### src/rtl/lzs_copy_engine.sv
// lzs_copy_engine: LZS decode copy engine between token parser and history RAM.
// Define LZS_COPY_OUT_REG_EN to register the output through a 2-entry skid buffer.
module lzs_copy_engine #(
  parameter int AW    = 11,
  parameter int LEN_W = 12
) (
  input  logic             clk,
  input  logic             rst,
  input  logic             tok_valid,
  output logic             tok_ready,
  input  logic             tok_literal,
  input  logic [7:0]       tok_data,
  input  logic [AW-1:0]    tok_offset,
  input  logic [LEN_W-1:0] tok_length,
  output logic             out_valid,
  input  logic             out_ready,
  output logic [7:0]       out_data,
  output logic [AW-1:0]    ram_read_address,
  input  logic [7:0]       ram_read_data,
  output logic [AW-1:0]    ram_write_address,
  output logic [7:0]       ram_write_data,
  output logic             ram_write_valid,
  output logic             busy,
  output logic             err
);

  typedef enum logic {IDLE, COPY} state_t;

  state_t            state_q, state_d;
  logic [AW-1:0]     wptr_q, wptr_d;
  logic [AW-1:0]     off_q, off_d;
  logic [LEN_W-1:0]  remain_q, remain_d;
  logic              pending_q, pending_d;
  logic              err_q, err_d;

  // Internal byte stream feeding either the port directly or the skid buffer
  logic              eng_valid;
  logic              eng_ready;
  logic [7:0]        eng_data;
  logic              retire;
  logic              tok_illegal;

  assign tok_illegal = (tok_offset == '0) || (tok_length == '0);
  assign retire      = eng_valid && eng_ready;

  // The copy read address already anticipates the byte retiring this cycle
  assign ram_read_address  = wptr_q + AW'(retire) - off_q;
  assign ram_write_address = wptr_q;
  assign ram_write_data    = eng_data;
  assign ram_write_valid   = retire;
  assign busy              = (state_q == COPY);
  assign err               = err_q;

  // Byte source selection and token handshake
  always_comb begin
    eng_valid = 1'b0;
    eng_data  = tok_data;
    tok_ready = 1'b0;
    unique case (state_q)
      IDLE: begin
        eng_valid = tok_valid && tok_literal;
        tok_ready = tok_literal ? eng_ready : 1'b1;
      end
      COPY: begin
        eng_valid = pending_q;
        eng_data  = ram_read_data;
      end
      default: ;
    endcase
  end

  // Next-state logic for the copy FSM and history pointer
  always_comb begin
    state_d   = state_q;
    wptr_d    = retire ? wptr_q + AW'(1) : wptr_q;
    off_d     = off_q;
    remain_d  = remain_q;
    pending_d = pending_q;
    err_d     = err_q;
    unique case (state_q)
      IDLE: begin
        if (tok_valid && !tok_literal) begin
          if (tok_illegal) begin
            err_d = 1'b1;
          end else begin
            off_d     = tok_offset;
            remain_d  = tok_length;
            pending_d = 1'b0;
            state_d   = COPY;
          end
        end
      end
      COPY: begin
        if (retire) begin
          remain_d = remain_q - LEN_W'(1);
          if (remain_q == LEN_W'(1)) begin
            pending_d = 1'b0;
            state_d   = IDLE;
          end
        end else begin
          pending_d = 1'b1;
        end
      end
      default: state_d = IDLE;
    endcase
  end

  // Copy FSM state registers
  always_ff @(posedge clk or posedge rst) begin
    if (rst) begin
      state_q   <= IDLE;
      wptr_q    <= '0;
      off_q     <= '0;
      remain_q  <= '0;
      pending_q <= 1'b0;
      err_q     <= 1'b0;
    end else begin
      state_q   <= state_d;
      wptr_q    <= wptr_d;
      off_q     <= off_d;
      remain_q  <= remain_d;
      pending_q <= pending_d;
      err_q     <= err_d;
    end
  end

`ifdef LZS_COPY_OUT_REG_EN
  logic [1:0] cnt_q, cnt_d;
  logic [7:0] e0_q, e0_d;
  logic [7:0] e1_q, e1_d;
  logic       pop;
  logic [1:0] slot;

  assign eng_ready = (cnt_q != 2'd2);
  assign out_valid = (cnt_q != 2'd0);
  assign out_data  = e0_q;
  assign pop       = out_valid && out_ready;
  assign slot      = cnt_q - {1'b0, pop};

  // Skid buffer: e0 is the head, pushes land behind whatever survives the pop
  always_comb begin
    e0_d  = e0_q;
    e1_d  = e1_q;
    cnt_d = cnt_q + {1'b0, retire} - {1'b0, pop};
    if (pop) e0_d = e1_q;
    if (retire) begin
      if (slot == 2'd0) e0_d = eng_data;
      else              e1_d = eng_data;
    end
  end

  // Skid buffer registers
  always_ff @(posedge clk or posedge rst) begin
    if (rst) begin
      cnt_q <= 2'd0;
      e0_q  <= 8'd0;
      e1_q  <= 8'd0;
    end else begin
      cnt_q <= cnt_d;
      e0_q  <= e0_d;
      e1_q  <= e1_d;
    end
  end
`else
  assign eng_ready = out_ready;
  assign out_valid = eng_valid;
  assign out_data  = eng_data;
`endif

endmodule

### config.mk
export PLATFORM = asap7
export DESIGN_NAME = lzs_copy_engine
export DESIGN_NICKNAME = d
export VERILOG_FILES = /design/src/rtl/lzs_copy_engine.sv
export SDC_FILE = /design/constraint.sdc
export NUM_CORES = 1
export LEC_CHECK = 0
export BUFFER_PORTS_ARGS = -buffer_cell BUFx2_ASAP7_75t_R
export CORE_ASPECT_RATIO = 0.9
export CORE_UTILIZATION = 40
export CORNER = BC
export CTS_BUF_LIST = BUFx8_ASAP7_75t_R
export CTS_CLUSTER_SIZE = 10
export DETAILED_ROUTE_END_ITERATION = 10
export MAX_ROUTING_LAYER = M5
export SYNTH_ARGS = -nofsm -noshare
export SYNTH_HDL_FRONTEND = slang
export SYNTH_SLANG_ARGS = --single-unit
export TNS_END_PERCENT = 50
### constraint.sdc
# times in ps, capacitances in fF
create_clock -name clk -period 330 [get_ports clk]
set_clock_uncertainty 5 [all_clocks]
set_input_delay 16.5 -clock clk [delete_from_list [all_inputs] [get_ports clk]]
set_output_delay 16.5 -clock clk [all_outputs]
set_load 1 [all_outputs]
### asap7_excerpts/config.mk
# Some lines of asap7/config.mk
# The design's config.mk overrides what is set with ?=.
export DONT_USE_CELLS          = *x1p*_ASAP7* *xp*_ASAP7*
export DONT_USE_CELLS          += SDF* ICG*
export IO_PLACER_H             ?= M4
export IO_PLACER_V             ?= M5
export PLACE_DENSITY ?= 0.60
export MIN_ROUTING_LAYER       ?= M2
export MIN_CLK_ROUTING_LAYER   ?= M4
export MAX_ROUTING_LAYER       ?= M7
### asap7_excerpts/tech.lef
# Some lines of asap7/lef/asap7_tech_1x_201209.lef
LAYER M1
  TYPE ROUTING ;
  DIRECTION VERTICAL ;
  PITCH 0.036 ;
  WIDTH 0.018 ;
END M1
LAYER M2
  TYPE ROUTING ;
  DIRECTION HORIZONTAL ;
  WIDTH 0.018 ;
  PITCH 0.045 0.036 ;
END M2
LAYER M3
  TYPE ROUTING ;
  DIRECTION VERTICAL ;
  PITCH 0.036 ;
  WIDTH 0.018 ;
END M3
LAYER M4
  TYPE ROUTING ;
  DIRECTION HORIZONTAL ;
  PITCH 0.048 ;
  WIDTH 0.024 ;
END M4
LAYER M5
  TYPE ROUTING ;
  DIRECTION VERTICAL ;
  PITCH 0.048 ;
  WIDTH 0.024 ;
END M5
LAYER M6
  TYPE ROUTING ;
  DIRECTION HORIZONTAL ;
  PITCH 0.064 ;
  WIDTH 0.032 ;
END M6
LAYER M7
  TYPE ROUTING ;
  DIRECTION VERTICAL ;
  PITCH 0.064 ;
  WIDTH 0.032 ;
  TYPE ROUTING ;
  DIRECTION VERTICAL ;
END M7
# Some lines of asap7/lef/asap7sc7p5t_28_R_1x_220121a.lef
SITE asap7sc7p5t
  CLASS CORE ;
  SIZE 0.054 BY 0.270 ;
END asap7sc7p5t
### asap7_excerpts/setRC.tcl
# Some lines of asap7/setRC.tcl
# Resistance in kohm and capacitance in fF, per um of wire. Final timing uses extracted values instead.
set_layer_rc -layer M2 -resistance 4.62311E-02 -capacitance 1.84542E-01
set_layer_rc -layer M3 -resistance 3.63251E-02 -capacitance 1.53955E-01
set_layer_rc -layer M4 -resistance 2.03083E-02 -capacitance 1.89434E-01
set_layer_rc -layer M5 -resistance 1.93005E-02 -capacitance 1.71593E-01
set_layer_rc -layer M6 -resistance 1.18619E-02 -capacitance 1.76146E-01
set_layer_rc -layer M7 -resistance 1.25311E-02 -capacitance 1.47030E-01
set_wire_rc -signal -resistance 3.23151E-02 -capacitance 1.73323E-01
set_wire_rc -clock -resistance 5.13971E-02 -capacitance 1.44549E-01
### asap7_excerpts/cells.lib
/* An excerpt, not the whole library; the values are those that the flow read. Cells: for some kinds
   of gate, the type with the most total area after synthesis of the first run. Some cells of the
   worst setup path after layout of the first run are included. Some of that path's arcs have their
   delay table, with only the index points near the path's slews and loads. Of an arc's conditions,
   only those that set its delay on the path are kept. All files have the units and conditions of
   the first. Everything else is left out. */
/* asap7/lib/NLDM/asap7sc7p5t_AO_RVT_FF_nldm_211120.lib.gz */
library (asap7sc7p5t_AO_RVT_FF_nldm_211120) {
  delay_model : table_lookup;
  capacitive_load_unit (1,ff);
  leakage_power_unit : "1pW";
  time_unit : "1ps";
  voltage_unit : "1V";
  nom_temperature : 0;
  nom_voltage : 0.77;
  operating_conditions (PVT_0P77V_0C) {
    process : 1;
    temperature : 0;
    voltage : 0.77;
  }
  lu_table_template (delay_template_7x7_x1) {
    variable_1 : input_net_transition;
    variable_2 : total_output_net_capacitance;
  }
  cell (AO21x1_ASAP7_75t_R) {
    area : 0.08748;
    leakage_power () {
      value : 82.0151;
    }
    pin (Y) {
      direction : output;
      function : "(A1 * A2) + (B)";
    }
    pin (A1) {
      direction : input;
      capacitance : 0.620008;
      rise_capacitance : 0.620008;
      fall_capacitance : 0.611597;
    }
    pin (A2) {
      direction : input;
      capacitance : 0.634173;
      rise_capacitance : 0.634173;
      fall_capacitance : 0.634001;
    }
    pin (B) {
      direction : input;
      capacitance : 0.634463;
      rise_capacitance : 0.626818;
      fall_capacitance : 0.634463;
    }
  }
  cell (AOI21x1_ASAP7_75t_R) {
    area : 0.11664;
    pin (Y) {
      direction : output;
      function : "(!A1 * !B) + (!A2 * !B)";
      timing () {
        related_pin : "A1";
        timing_sense : negative_unate;
        timing_type : combinational;
        cell_rise (delay_template_7x7_x1) {
          index_1 ("10, 20, 40");
          index_2 ("1.44, 2.88");
          values ( \
            "10.0689, 13.8955", \
            "11.8893, 16.1288", \
            "14.5985, 19.5889" \
          );
        }
      }
    }
    pin (A1) {
      direction : input;
      capacitance : 1.23979;
      rise_capacitance : 1.22328;
      fall_capacitance : 1.23979;
    }
    pin (A2) {
      direction : input;
      capacitance : 1.08977;
      rise_capacitance : 1.08884;
      fall_capacitance : 1.08977;
    }
    pin (B) {
      direction : input;
      capacitance : 1.24162;
      rise_capacitance : 1.24162;
      fall_capacitance : 1.23913;
    }
  }
}
/* asap7/lib/NLDM/asap7sc7p5t_INVBUF_RVT_FF_nldm_220122.lib.gz */
library (asap7sc7p5t_INVBUF_RVT_FF_nldm_211120) {
  lu_table_template (delay_template_7x7_x1) {
    variable_1 : input_net_transition;
    variable_2 : total_output_net_capacitance;
  }
  cell (BUFx3_ASAP7_75t_R) {
    area : 0.08748;
    pin (Y) {
      direction : output;
      function : "A";
      timing () {
        related_pin : "A";
        timing_sense : positive_unate;
        timing_type : combinational;
        cell_rise (delay_template_7x7_x1) {
          index_1 ("5, 10, 20");
          index_2 ("1.44, 2.88");
          values ( \
            "11.5991, 13.2707", \
            "13.1278, 14.7776", \
            "15.8255, 17.495" \
          );
        }
      }
    }
    pin (A) {
      direction : input;
      capacitance : 0.693513;
      rise_capacitance : 0.693366;
      fall_capacitance : 0.693513;
    }
  }
}
/* asap7/lib/NLDM/asap7sc7p5t_SIMPLE_RVT_FF_nldm_211120.lib.gz */
library (asap7sc7p5t_SIMPLE_RVT_FF_nldm_250407) {
  lu_table_template (delay_template_7x7) {
    variable_1 : input_net_transition;
    variable_2 : total_output_net_capacitance;
  }
  cell (AND2x4_ASAP7_75t_R) {
    area : 0.1458;
    pin (Y) {
      direction : output;
      function : "(A * B)";
      timing () {
        related_pin : "B";
        timing_sense : positive_unate;
        timing_type : combinational;
        cell_fall (delay_template_7x7) {
          index_1 ("5, 10, 20, 40");
          index_2 ("2.88, 5.76");
          values ( \
            "13.4097, 15.6306", \
            "15.0591, 17.2763", \
            "18.1853, 20.4022", \
            "22.8465, 25.1844" \
          );
        }
      }
    }
    pin (A) {
      direction : input;
      capacitance : 1.12829;
      rise_capacitance : 1.12829;
      fall_capacitance : 1.10568;
    }
    pin (B) {
      direction : input;
      capacitance : 1.0873;
      rise_capacitance : 1.08537;
      fall_capacitance : 1.0873;
    }
  }
  cell (MAJx2_ASAP7_75t_R) {
    area : 0.13122;
    pin (Y) {
      direction : output;
      function : "(A * B) + (A * C) + (B * C)";
      timing () {
        related_pin : "C";
        timing_sense : positive_unate;
        timing_type : combinational;
        when : "(!A * B)";
        cell_fall (delay_template_7x7) {
          index_1 ("5, 10, 20");
          index_2 ("1.44, 2.88");
          values ( \
            "19.4787, 22.0238", \
            "20.8327, 23.3755", \
            "23.2751, 25.8125" \
          );
        }
      }
    }
    pin (A) {
      direction : input;
      capacitance : 0.660089;
      rise_capacitance : 0.660089;
      fall_capacitance : 0.659783;
    }
    pin (B) {
      direction : input;
      capacitance : 1.2507;
      rise_capacitance : 1.23965;
      fall_capacitance : 1.2507;
    }
    pin (C) {
      direction : input;
      capacitance : 1.07706;
      rise_capacitance : 1.07451;
      fall_capacitance : 1.07706;
    }
  }
  cell (OR2x6_ASAP7_75t_R) {
    area : 0.17496;
    pin (Y) {
      direction : output;
      function : "(A) + (B)";
      timing () {
        related_pin : "B";
        timing_sense : positive_unate;
        timing_type : combinational;
        cell_fall (delay_template_7x7) {
          index_1 ("10, 20, 40");
          index_2 ("2.88, 5.76");
          values ( \
            "19.5842, 21.6025", \
            "21.9088, 23.9224", \
            "25.7401, 27.8116" \
          );
        }
      }
    }
    pin (A) {
      direction : input;
      capacitance : 1.11296;
      rise_capacitance : 1.11296;
      fall_capacitance : 1.11205;
    }
    pin (B) {
      direction : input;
      capacitance : 1.10821;
      rise_capacitance : 1.08337;
      fall_capacitance : 1.10821;
    }
  }
  cell (XNOR2x2_ASAP7_75t_R) {
    area : 0.16038;
    cell_leakage_power : 154.365;
    leakage_power () {
      value : 154.365;
    }
    pin (Y) {
      direction : output;
      function : "(A * B) + (!A * !B)";
      timing () {
        related_pin : "B";
        timing_sense : negative_unate;
        timing_type : combinational;
        when : "!A";
        cell_fall (delay_template_7x7) {
          index_1 ("10, 20");
          index_2 ("1.44, 2.88");
          values ( \
            "25.7601, 28.3497", \
            "27.6704, 30.2613" \
          );
        }
      }
    }
    pin (A) {
      direction : input;
      capacitance : 1.08224;
      rise_capacitance : 1.07583;
      fall_capacitance : 1.08224;
    }
    pin (B) {
      direction : input;
      capacitance : 1.01434;
      rise_capacitance : 1.01434;
      fall_capacitance : 0.918217;
    }
  }
}
/* asap7/lib/NLDM/asap7sc7p5t_SEQ_RVT_FF_nldm_220123.lib */
library (asap7sc7p5t_SEQ_RVT_FF_nldm_220123) {
  lu_table_template (delay_template_7x7) {
    variable_1 : input_net_transition;
    variable_2 : total_output_net_capacitance;
  }
  cell (DFFASRHQNx1_ASAP7_75t_R) {
    area : 0.37908;
    leakage_power () {
      value : 190.671;
    }
    pin (QN) {
      direction : output;
      function : "IQN";
      timing () {
        related_pin : "CLK";
        timing_sense : non_unate;
        timing_type : rising_edge;
        cell_fall (delay_template_7x7) {
          index_1 ("10, 20");
          index_2 ("1.44, 2.88, 5.76, 11.52");
          values ( \
            "41.9779, 48.2945, 57.9249, 73.4601", \
            "44.7739, 51.0991, 60.73, 76.2625" \
          );
        }
      }
    }
    pin (CLK) {
      direction : input;
      capacitance : 0.503152;
      rise_capacitance : 0.503152;
      fall_capacitance : 0.502958;
    }
    pin (D) {
      direction : input;
      capacitance : 0.623429;
      rise_capacitance : 0.623429;
      fall_capacitance : 0.620511;
    }
    pin (RESETN) {
      direction : input;
      capacitance : 0.802909;
      rise_capacitance : 0.802909;
      fall_capacitance : 0.800303;
    }
    pin (SETN) {
      direction : input;
      capacitance : 1.16446;
      rise_capacitance : 1.16211;
      fall_capacitance : 1.16446;
    }
    ff (IQN,IQNN) {
      clear : "!SETN";
      clocked_on : "CLK";
      next_state : "!D";
      preset : "!RESETN";
    }
  }
}
# Cells and area after synthesis of the first run, for the excerpt's cell types

Cells by type:

| library cell     | number | total area (µm²) |
|---|---|---|
| DFFASRHQNx1      | 37     | 14.026 |
| XNOR2x2          | 28     | 4.491 |
| AO21x1           | 37     | 3.237 |
| AOI21x1          | 9      | 1.050 |
| MAJx2            | 7      | 0.919 |
| BUFx3            | 2      | 0.175 |
| other types (27) | 212    | 19.246 |
| total            | 332    | 43.142 |

# Cell delays on the worst setup path of the routed design of the first run

With extracted wires. A load is pins plus wire; the timer also models wire resistance, so a delay can differ from the table's value at that load.

Kind: register to output
Launch clock arrival: 36.1 ps

Arcs:

| library cell | arc       | edge in and out | wire delay to the input (ps) | input transition (ps) | fanout | load capacitance (fF) | cell delay (ps) | output arrival (ps) |
|---|---|---|---|---|---|---|---|---|
| DFFASRHQNx1  | CLK -> QN | rise -> fall    | 0.0                          | 11.9                  | 4      | 3.68                  | 51.4            | 87.4 |
| OR2x2        | A -> Y    | fall -> fall    | 0.2                          | 31.7                  | 2      | 2.03                  | 23.0            | 110.7 |
| AOI21x1      | A1 -> Y   | fall -> rise    | 0.1                          | 10.0                  | 2      | 1.83                  | 11.0            | 121.8 |
| XNOR2x2      | B -> Y    | rise -> fall    | 0.2                          | 17.7                  | 2      | 1.98                  | 28.1            | 150.2 |
| AND2x4       | B -> Y    | fall -> fall    | 0.1                          | 10.5                  | 1      | 1.76                  | 14.3            | 164.6 |
| FAx1         | CI -> CON | fall -> rise    | 0.2                          | 6.0                   | 2      | 2.65                  | 23.9            | 188.7 |
| AOI21x1      | B -> Y    | rise -> fall    | 0.4                          | 44.7                  | 2      | 1.76                  | 14.5            | 203.6 |
| OA211x2      | A1 -> Y   | fall -> fall    | 0.3                          | 18.6                  | 2      | 2.09                  | 26.4            | 230.3 |
| OR2x6        | B -> Y    | fall -> fall    | 0.3                          | 13.0                  | 4      | 3.33                  | 20.6            | 251.1 |
| MAJx2        | C -> Y    | fall -> fall    | 0.2                          | 8.4                   | 2      | 1.34                  | 20.2            | 271.5 |
| AO21x1       | A2 -> Y   | fall -> fall    | 0.1                          | 9.5                   | 1      | 1.18                  | 16.1            | 287.6 |
| XOR2x2       | A -> Y    | fall -> rise    | 0.1                          | 9.5                   | 1      | 0.86                  | 23.7            | 311.5 |
| BUFx3        | A -> Y    | rise -> rise    | 0.1                          | 7.2                   | 1      | 1.11                  | 11.9            | 323.4 |

Arrival: 323.5 ps
Required time: 308.5 ps
Path slack: -15.0 ps

==> results of run 1 <==
==> logic make-up after synthesis <==
| kind of cell | share of synthesized area (%) |
|---|---|
| simple gates | 22.3 |
| compound gates | 22.1 |
| buf+inv | 7.37 |
| flops | 32.5 |
| xor+xnor | 13.0 |
| fa+ha+maj | 2.60 |
| other cells | 0.101 |
==> power breakdown <==
group	switching, mW	internal (mW)	total, mW
clock	0.0690	0.0742	0.143
sequential	0.0561	0.204	0.260
combinational	0.196	0.281	0.477
total	0.321	0.559	0.880
==> routing by layer <==
layer,track usage [%],vias to the layer above
M7,-,-
M6,-,0
M5,2.62,0
M4,2.00,62
M3,14.3,173
M2,16.6,1864
M1,-,1359
==> cells in the mapped netlist <==
library cell / n / area share [%]
AO21x1: 37 / 7.5
DFFASRHQNx1: 37 / 33
XNOR2x2: 28 / 10
INVx1: 27 / 2.7
OA21x2: 27 / 6.4
AND2x2: 23 / 4.7
AND3x1: 20 / 4.1
NAND2x1: 20 / 4.1
BUFx2: 17 / 2.9
NOR2x1: 11 / 2.2
AOI21x1: 9 / 2.4
OR3x1: 9 / 1.8
MAJx2: 7 / 2.1
OR4x1: 7 / 1.7
XOR2x2: 7 / 2.6
OAI21x1: 6 / 1.6
AND4x1: 5 / 1.2
AO32x1: 5 / 1.4
INVx2: 5 / 0.68
OR2x2: 4 / 0.81
AO22x1: 3 / 0.91
OR5x1: 3 / 0.81
BUFx3: 2 / 0.41
BUFx6f: 2 / 0.68
NAND3x1: 2 / 0.74
OA211x2: 2 / 0.54
AND5x1: 1 / 0.27
AO221x1: 1 / 0.34
AO22x2: 1 / 0.34
AOI22x1: 1 / 0.34
FAx1: 1 / 0.47
OAI22x1: 1 / 0.34
TIEHIx1: 1 / 0.10
==> sequential cells by signal, indices dropped and copies added, names as in the netlist <==
| name | count |
|---|---|
| busy | 1 |
| ram_write_address | 11 |
| off_q | 11 |
| pending_q | 1 |
| err | 1 |
| remain_q | 12 |
==> worst min-delay path, stage by stage <==
cell and delay, ps:
BUFx2 10, INVx1 5, BUFx3 31
==> timing repair <==
item / in CTS / in global routing
hold endpoints to repair: 17 / 0
setup buffers: 4 / 0
gates resized for setup: 3 / 0
hold buffers: 17 / 0
setup endpoints to repair: 2 / 3
pin swaps: 5 / 4
==> through the flow <==
| step | utilization, % | power [mW] |
|---|---|---|
| after floorplan | - | 0.622 |
| after global placement | 49.0 | 0.727 |
| after detailed placement | 49.0 | 0.729 |
| after CTS | 51.7 | 0.886 |
| after global routing | 51.7 | 0.911 |
| final | 51.7 | 0.880 |
==> worst paths after layout <==
kind / end / slack (ps) / cells after the start
max: ram_read_address[8] / -15 / 12
min: err / -5 / 3
max reg2reg: remain_q[10] / 79 / 8
min reg2reg: pending_q / 36 / 1
max in group asynchronous: ram_write_address[4] / 296 / 3
min in group clk: remain_q[8] / 0.4 / 3
==> area by class of cell <==
class,instances,area [um2],share of cell area (%)
clock inverter,3,0.248,0.452
inverter,32,1.47,2.69
timing repair buffer,113,8.46,15.4
clock buffer,5,0.875,1.60
multi-input combinational,241,26.0,47.5
tap,72,2.10,3.83
sequential,37,14.0,25.6
tie,37,1.62,2.95
==> summary.md, run 1 <==
| Metric | Value |
|---|---|
| Crit path kind | reg -> out |
| Violated checks | negative hold slack, negative setup slack |
| Mean area per synthesized cell | 0.130 um2 |
| Final setup fails | 2 |
| Placed cells | 511 |
| DP Worst Slack | 15.7 ps |
| Fill count | 607 |
| Setup TNS | -26.7 ps |
| Final Cycle Share | 105% |
| Worst-Skew Late Latency | 37 ps |
| Post-DR vias/cell | 6.40 |
| PD cells | 16000 nW/um2 |
| I/O Buffers | 86 |
| CTS root buffer | BUFx8 |
| Top Layer Used | M5 |
| Status | complete, but fails checks |
| Max Root-Sink Buffers | 2 |
| Register clock-pin slew on the reported worst setup and hold paths | 12 ps |
| Crit-path slowest cell | DFFASRHQNx1 |
| Post-route cell area | 54.8 um2 |
| # DRC | 0 |
| CP Max Fanout | 4 |
| First DRT Iteration DRCs | 92 |
| Mapped Area | 43.1 um2 |
| Hold_ws | -4.89 ps |
| Highest ir drop seen on vdd | 5850 uV |
| Setup WS post-layout | -15.0 ps |
| Routability cong. | 0.552 |
| Ant. Diodes | 0 |
| Final hold viol count | 3 |
| Post-layout net count | 512 |
| RR Startpoint | busy |
| Critical path origin | busy |
| Hold WC Path Type | in -> async |
| Total wire length | 916 um |
| Row cnt | 36 |
| Synth warn | 1 |
| CP startpoint kind | register |
| P&R area growth vs syn | 27.1% |
| Leak | 34.2 nW |
| Crit path buf inv count | 1 |
| GRT Total Usage | 9.47% |
| Yosys cell types | 33 |
| Post-Synthesis Cells | 332 |
| CTS tree | done |
| Cell breakdown of the critical path | OR2x2 -> AOI21x1 -> XNOR2x2 -> AND2x4 -> FAx1 -> AOI21x1 -> OA211x2 -> OR2x6 -> MAJx2 -> AO21x1 -> XOR2x2 -> BUFx3 |
| Most common cell after layout, fill and taps aside | BUFx2 |
| Flops & latches, synth | 37 |
| Fraction of layout cells with a size suffix above 1 | 48.1% |
| Placed cell area | 52.0 um2 |
| Top cell by count, worst path | AOI21x1 |
| Core ar. | 106 um2 |
| Slew Limit Fails | 0 |
| M3 WL post-DR | 440 um |
| Required time worst endpoint | 309 ps |
| Slowest Stage Delay on Critical Path | 51 ps |
| Overall die height | 11.9 um |
| Cell family with most CP delay | compound AO/OA/AOI/OAI gates |
| DP HPWL | 718 um |
| Final min period | 345 ps |
| Number of H-tree levels | 2 |
| Initial Utilization | 40.7% |
| RSZ-0062 raised after global routing | yes |
| DRT M2 WL | 357 um |
| # IOs | 87 |
| Slew headroom | 68.7% |
| Largest net degree at the start of global routing | 38 |
| Clock tree sinks | 37 |
| Num CTS Buffers | 5 |
| DR vias | 3458 |
| Die Area | 153 um2 |
| Most frequent cells in the layout | 102 x BUFx2, 37 x AO21x1, 37 x DFFASRHQNx1, 37 x TIEHIx1, 28 x XNOR2x2 |
| Post-route ant nets | 0 |
| First-pass GRT wire length | 1460 um |
| Seq/Total Area, Yosys | 32.5% |
| Vias in the first global route | 3289 |
| Die Wd | 12.9 um |
| Max cap viols | 0 |
| WL per Instance | 1.70 um |
| Critical Path AT | 324 ps |
| Gr ovfl total | 0 |
| Fmax | 2900 MHz |
| Slew @ Worst Pin | 100 ps |
| Drt pass-1 iters | 2 |
| Fin cells | 540 |
| CP Capture Type | primary output |
| DR WL M4 | 62 um |
Power figures use the tool's default switching activity.
==> run 2: changes to the inputs <==
--- a/config.mk
+++ b/config.mk
@@ -6,13 +6,17 @@
 export NUM_CORES = 1
 export LEC_CHECK = 0
 export BUFFER_PORTS_ARGS = -buffer_cell BUFx2_ASAP7_75t_R
+export CELL_PAD_IN_SITES_DETAIL_PLACEMENT = 1
+export CELL_PAD_IN_SITES_GLOBAL_PLACEMENT = 1
 export CORE_ASPECT_RATIO = 0.9
 export CORE_UTILIZATION = 40
 export CORNER = BC
 export CTS_BUF_LIST = BUFx8_ASAP7_75t_R
 export CTS_CLUSTER_SIZE = 10
 export DETAILED_ROUTE_END_ITERATION = 10
+export GPL_TIMING_DRIVEN = 0
 export MAX_ROUTING_LAYER = M5
+export PLACE_DENSITY_LB_ADDON = 0.1
 export SYNTH_ARGS = -nofsm -noshare
 export SYNTH_HDL_FRONTEND = slang
 export SYNTH_SLANG_ARGS = --single-unit
==> summary.md, run 2 (synthesis results as in run 1) <==
| Metric | Value |
|---|---|
| RSZ-0062 raised after global routing | yes |
| Biggest register | remain_q |
| Hold WC Path Type | in -> reg |
| Ant. Diodes | 0 (unchanged) |
| Critical Path AT | 321 ps (-3 ps) |
| Largest net degree at the start of global routing | 38 (unchanged) |
| CP startpoint kind | register |
| GR Util M4 | 2.55% (+0.55 points) |
| Busiest grt layer | M2 |
| Violated checks | negative setup slack |
| Register clock-pin slew on the reported worst setup and hold paths | 13 ps (about the same) |
| Core ar. | 106 um2 (unchanged) |
| First DRT Iteration DRCs | 91 (-1.1%) |
| Final hold viol count | 0 (-3) |
| Post-layout net count | 523 (+2.1%) |
| Setup WS post-layout | -12.4 ps (+2.58 ps) |
| Number of H-tree levels | 2 (unchanged) |
| Post-route ant nets | 0 (unchanged) |
| Post-DR vias/cell | 6.39 (-0.21%) |
| CP Capture Type | primary output |
| Max cap viols | 0 (unchanged) |
| Worst-Skew Late Latency | 37 ps (about the same) |
| Fraction of layout cells with a size suffix above 1 | 49.1% (+0.98 points) |
| First-pass GRT wire length | 1640 um (+12%) |
| Hold_ws | 1.16 ps (+6.06 ps) |
| M3 Use GR | 16.0% (+1.7 points) |
| Slew headroom | 27.2% (-42 points) |
| Final setup fails | 2 (unchanged) |
| Clock tree sinks | 37 (unchanged) |
| I/O Buffers | 86 (unchanged) |
| # IOs | 87 (unchanged) |
| Most frequent cells in the layout | 113 x BUFx2, 37 x AO21x1, 37 x DFFASRHQNx1, 37 x TIEHIx1 |
| Row cnt | 36 (unchanged) |
| WL per Instance | 1.85 um (+8.8%) |
| Final Cycle Share | 104% (-0.78 points) |
| DP HPWL | 816 um (+14%) |
| Highest ir drop seen on vdd | 3840 uV (-34%) |
| Total wire length | 1020 um (+11%) |
| DP Worst Slack | 1.86 ps (-13.9 ps) |
| CP Max Fanout | 3 (-1) |
| Hold path depth | 4 |
| Die Area | 153 um2 (unchanged) |
| Most common cell after layout, fill and taps aside | BUFx2 |
| Vias in the first global route | 3427 (+4.2%) |
| Slew @ Worst Pin | 233 ps (+133 ps) |
| Die Wd | 12.9 um (unchanged) |
| Required time worst endpoint | 309 ps (about the same) |
| CTS root buffer | BUFx8 |
| CTS tree | done |
| R2R cell count | 8 (unchanged) |
| Gr ovfl total | 0 (unchanged) |
| Setup TNS | -22.9 ps (+3.75 ps) |
| M2 layer usage reported by global route | 19.3% (+2.7 points) |
| Num CTS Buffers | 5 (unchanged) |
| Leak | 34.9 nW (+2.2%) |
| Drt pass-1 iters | 4 (+2) |
| Initial Utilization | 40.7% (unchanged) |
| GRT Total Usage | 10.7% (+1.2 points) |
| Final min period | 342 ps (-2.58 ps) |
| Largest register FFs | 12 (unchanged) |
| Overall die height | 11.9 um (unchanged) |
| Status | complete, but fails checks |
| # DRC | 0 (unchanged) |
| Routability cong. | 0.566 (+2.7%) |
| Crit path kind | reg -> out |
| Slew Limit Fails | 0 (unchanged) |
| DR vias | 3521 (+1.8%) |
| Max Root-Sink Buffers | 2 (unchanged) |
| Fmax | 2920 MHz (+0.75%) |
| PD cells | 15800 nW/um2 (-1.8%) |
| P&R area growth vs syn | 28.9% |
[run 2: per-layer routing]
| metal | vias up | wire length (um) |
|---|---|---|
| M5 | 0 | 45 |
| M4 | 49 | 87 |
| M7 | - | 0 |
| M2 | 1924 | 417 |
| M3 | 167 | 467 |
| M6 | 0 | 0 |
| M1 | 1381 | - |
[run 2: what timing repair did]
item / 4_1_cts / 5_1_grt
setup endpoints to repair: 2 / 2
hold buffers: 11 / 0
pin swaps: 7 / 3
gates resized for setup: 3 / 0
hold endpoints to repair: 11 / 0
setup buffers: 5 / 1
[run 2: layout make-up]
cell class	instances	area (um2)
Inverter	32	1.47
Tie cell	37	1.62
Clock buffer	5	0.875
Clock inverter	3	0.160
Multi-Input combinational cell	241	26.0
Fill cell	809	50.4
Timing Repair Buffer	103	7.61
Tap cell	72	2.10
Sequential cell	37	14.0
Buffer	21	1.71
[run 2: power by group]
part | switching (mW) | total (mW) | internal [mW] | leakage (nW)
registers | 0.0511 | 0.255 | 0.204 | 4.52
logic | 0.204 | 0.489 | 0.285 | 29.6
clock network | 0.0606 | 0.132 | 0.0713 | 0.843
[run 2: per-stage QoR]
step | std cells | power, mW | cell area (um2) | utilization [%]
final | 551 | 0.876 | 55.6 | 52.4
after global routing | 551 | 0.908 | 55.6 | 52.4
after CTS | 550 | 0.882 | 55.5 | 52.4
after detailed placement | 526 | 0.737 | 53.1 | 50.1
after global placement | 526 | 0.732 | 53.1 | 50.1
after floorplan | 368 | 0.622 | 44.7 | -
[run 2: critical path: stages, from the launching register on]
cell and delay, ps:
DFFASRHQNx1 49, OR2x2 22, AOI21x1 13, XNOR2x2 29, AND2x4 14, FAx1 21
AOI21x1 15, OA211x2 26, OR2x6 20, MAJx2 20, AO21x1 17, XOR2x2 23
BUFx3 12
[run 2: path summary, 6_finish.rpt]
kind,from,to,slack (ps)
setup / recovery,busy,ram_read_address[8],-12
hold / removal,tok_length[9],remain_q[9],1
setup reg to reg,busy,remain_q[9],83
hold reg to reg,remain_q[9],remain_q[9],38
max in group asynchronous,rst,ram_write_address[6],250
min in group asynchronous,rst,busy,34
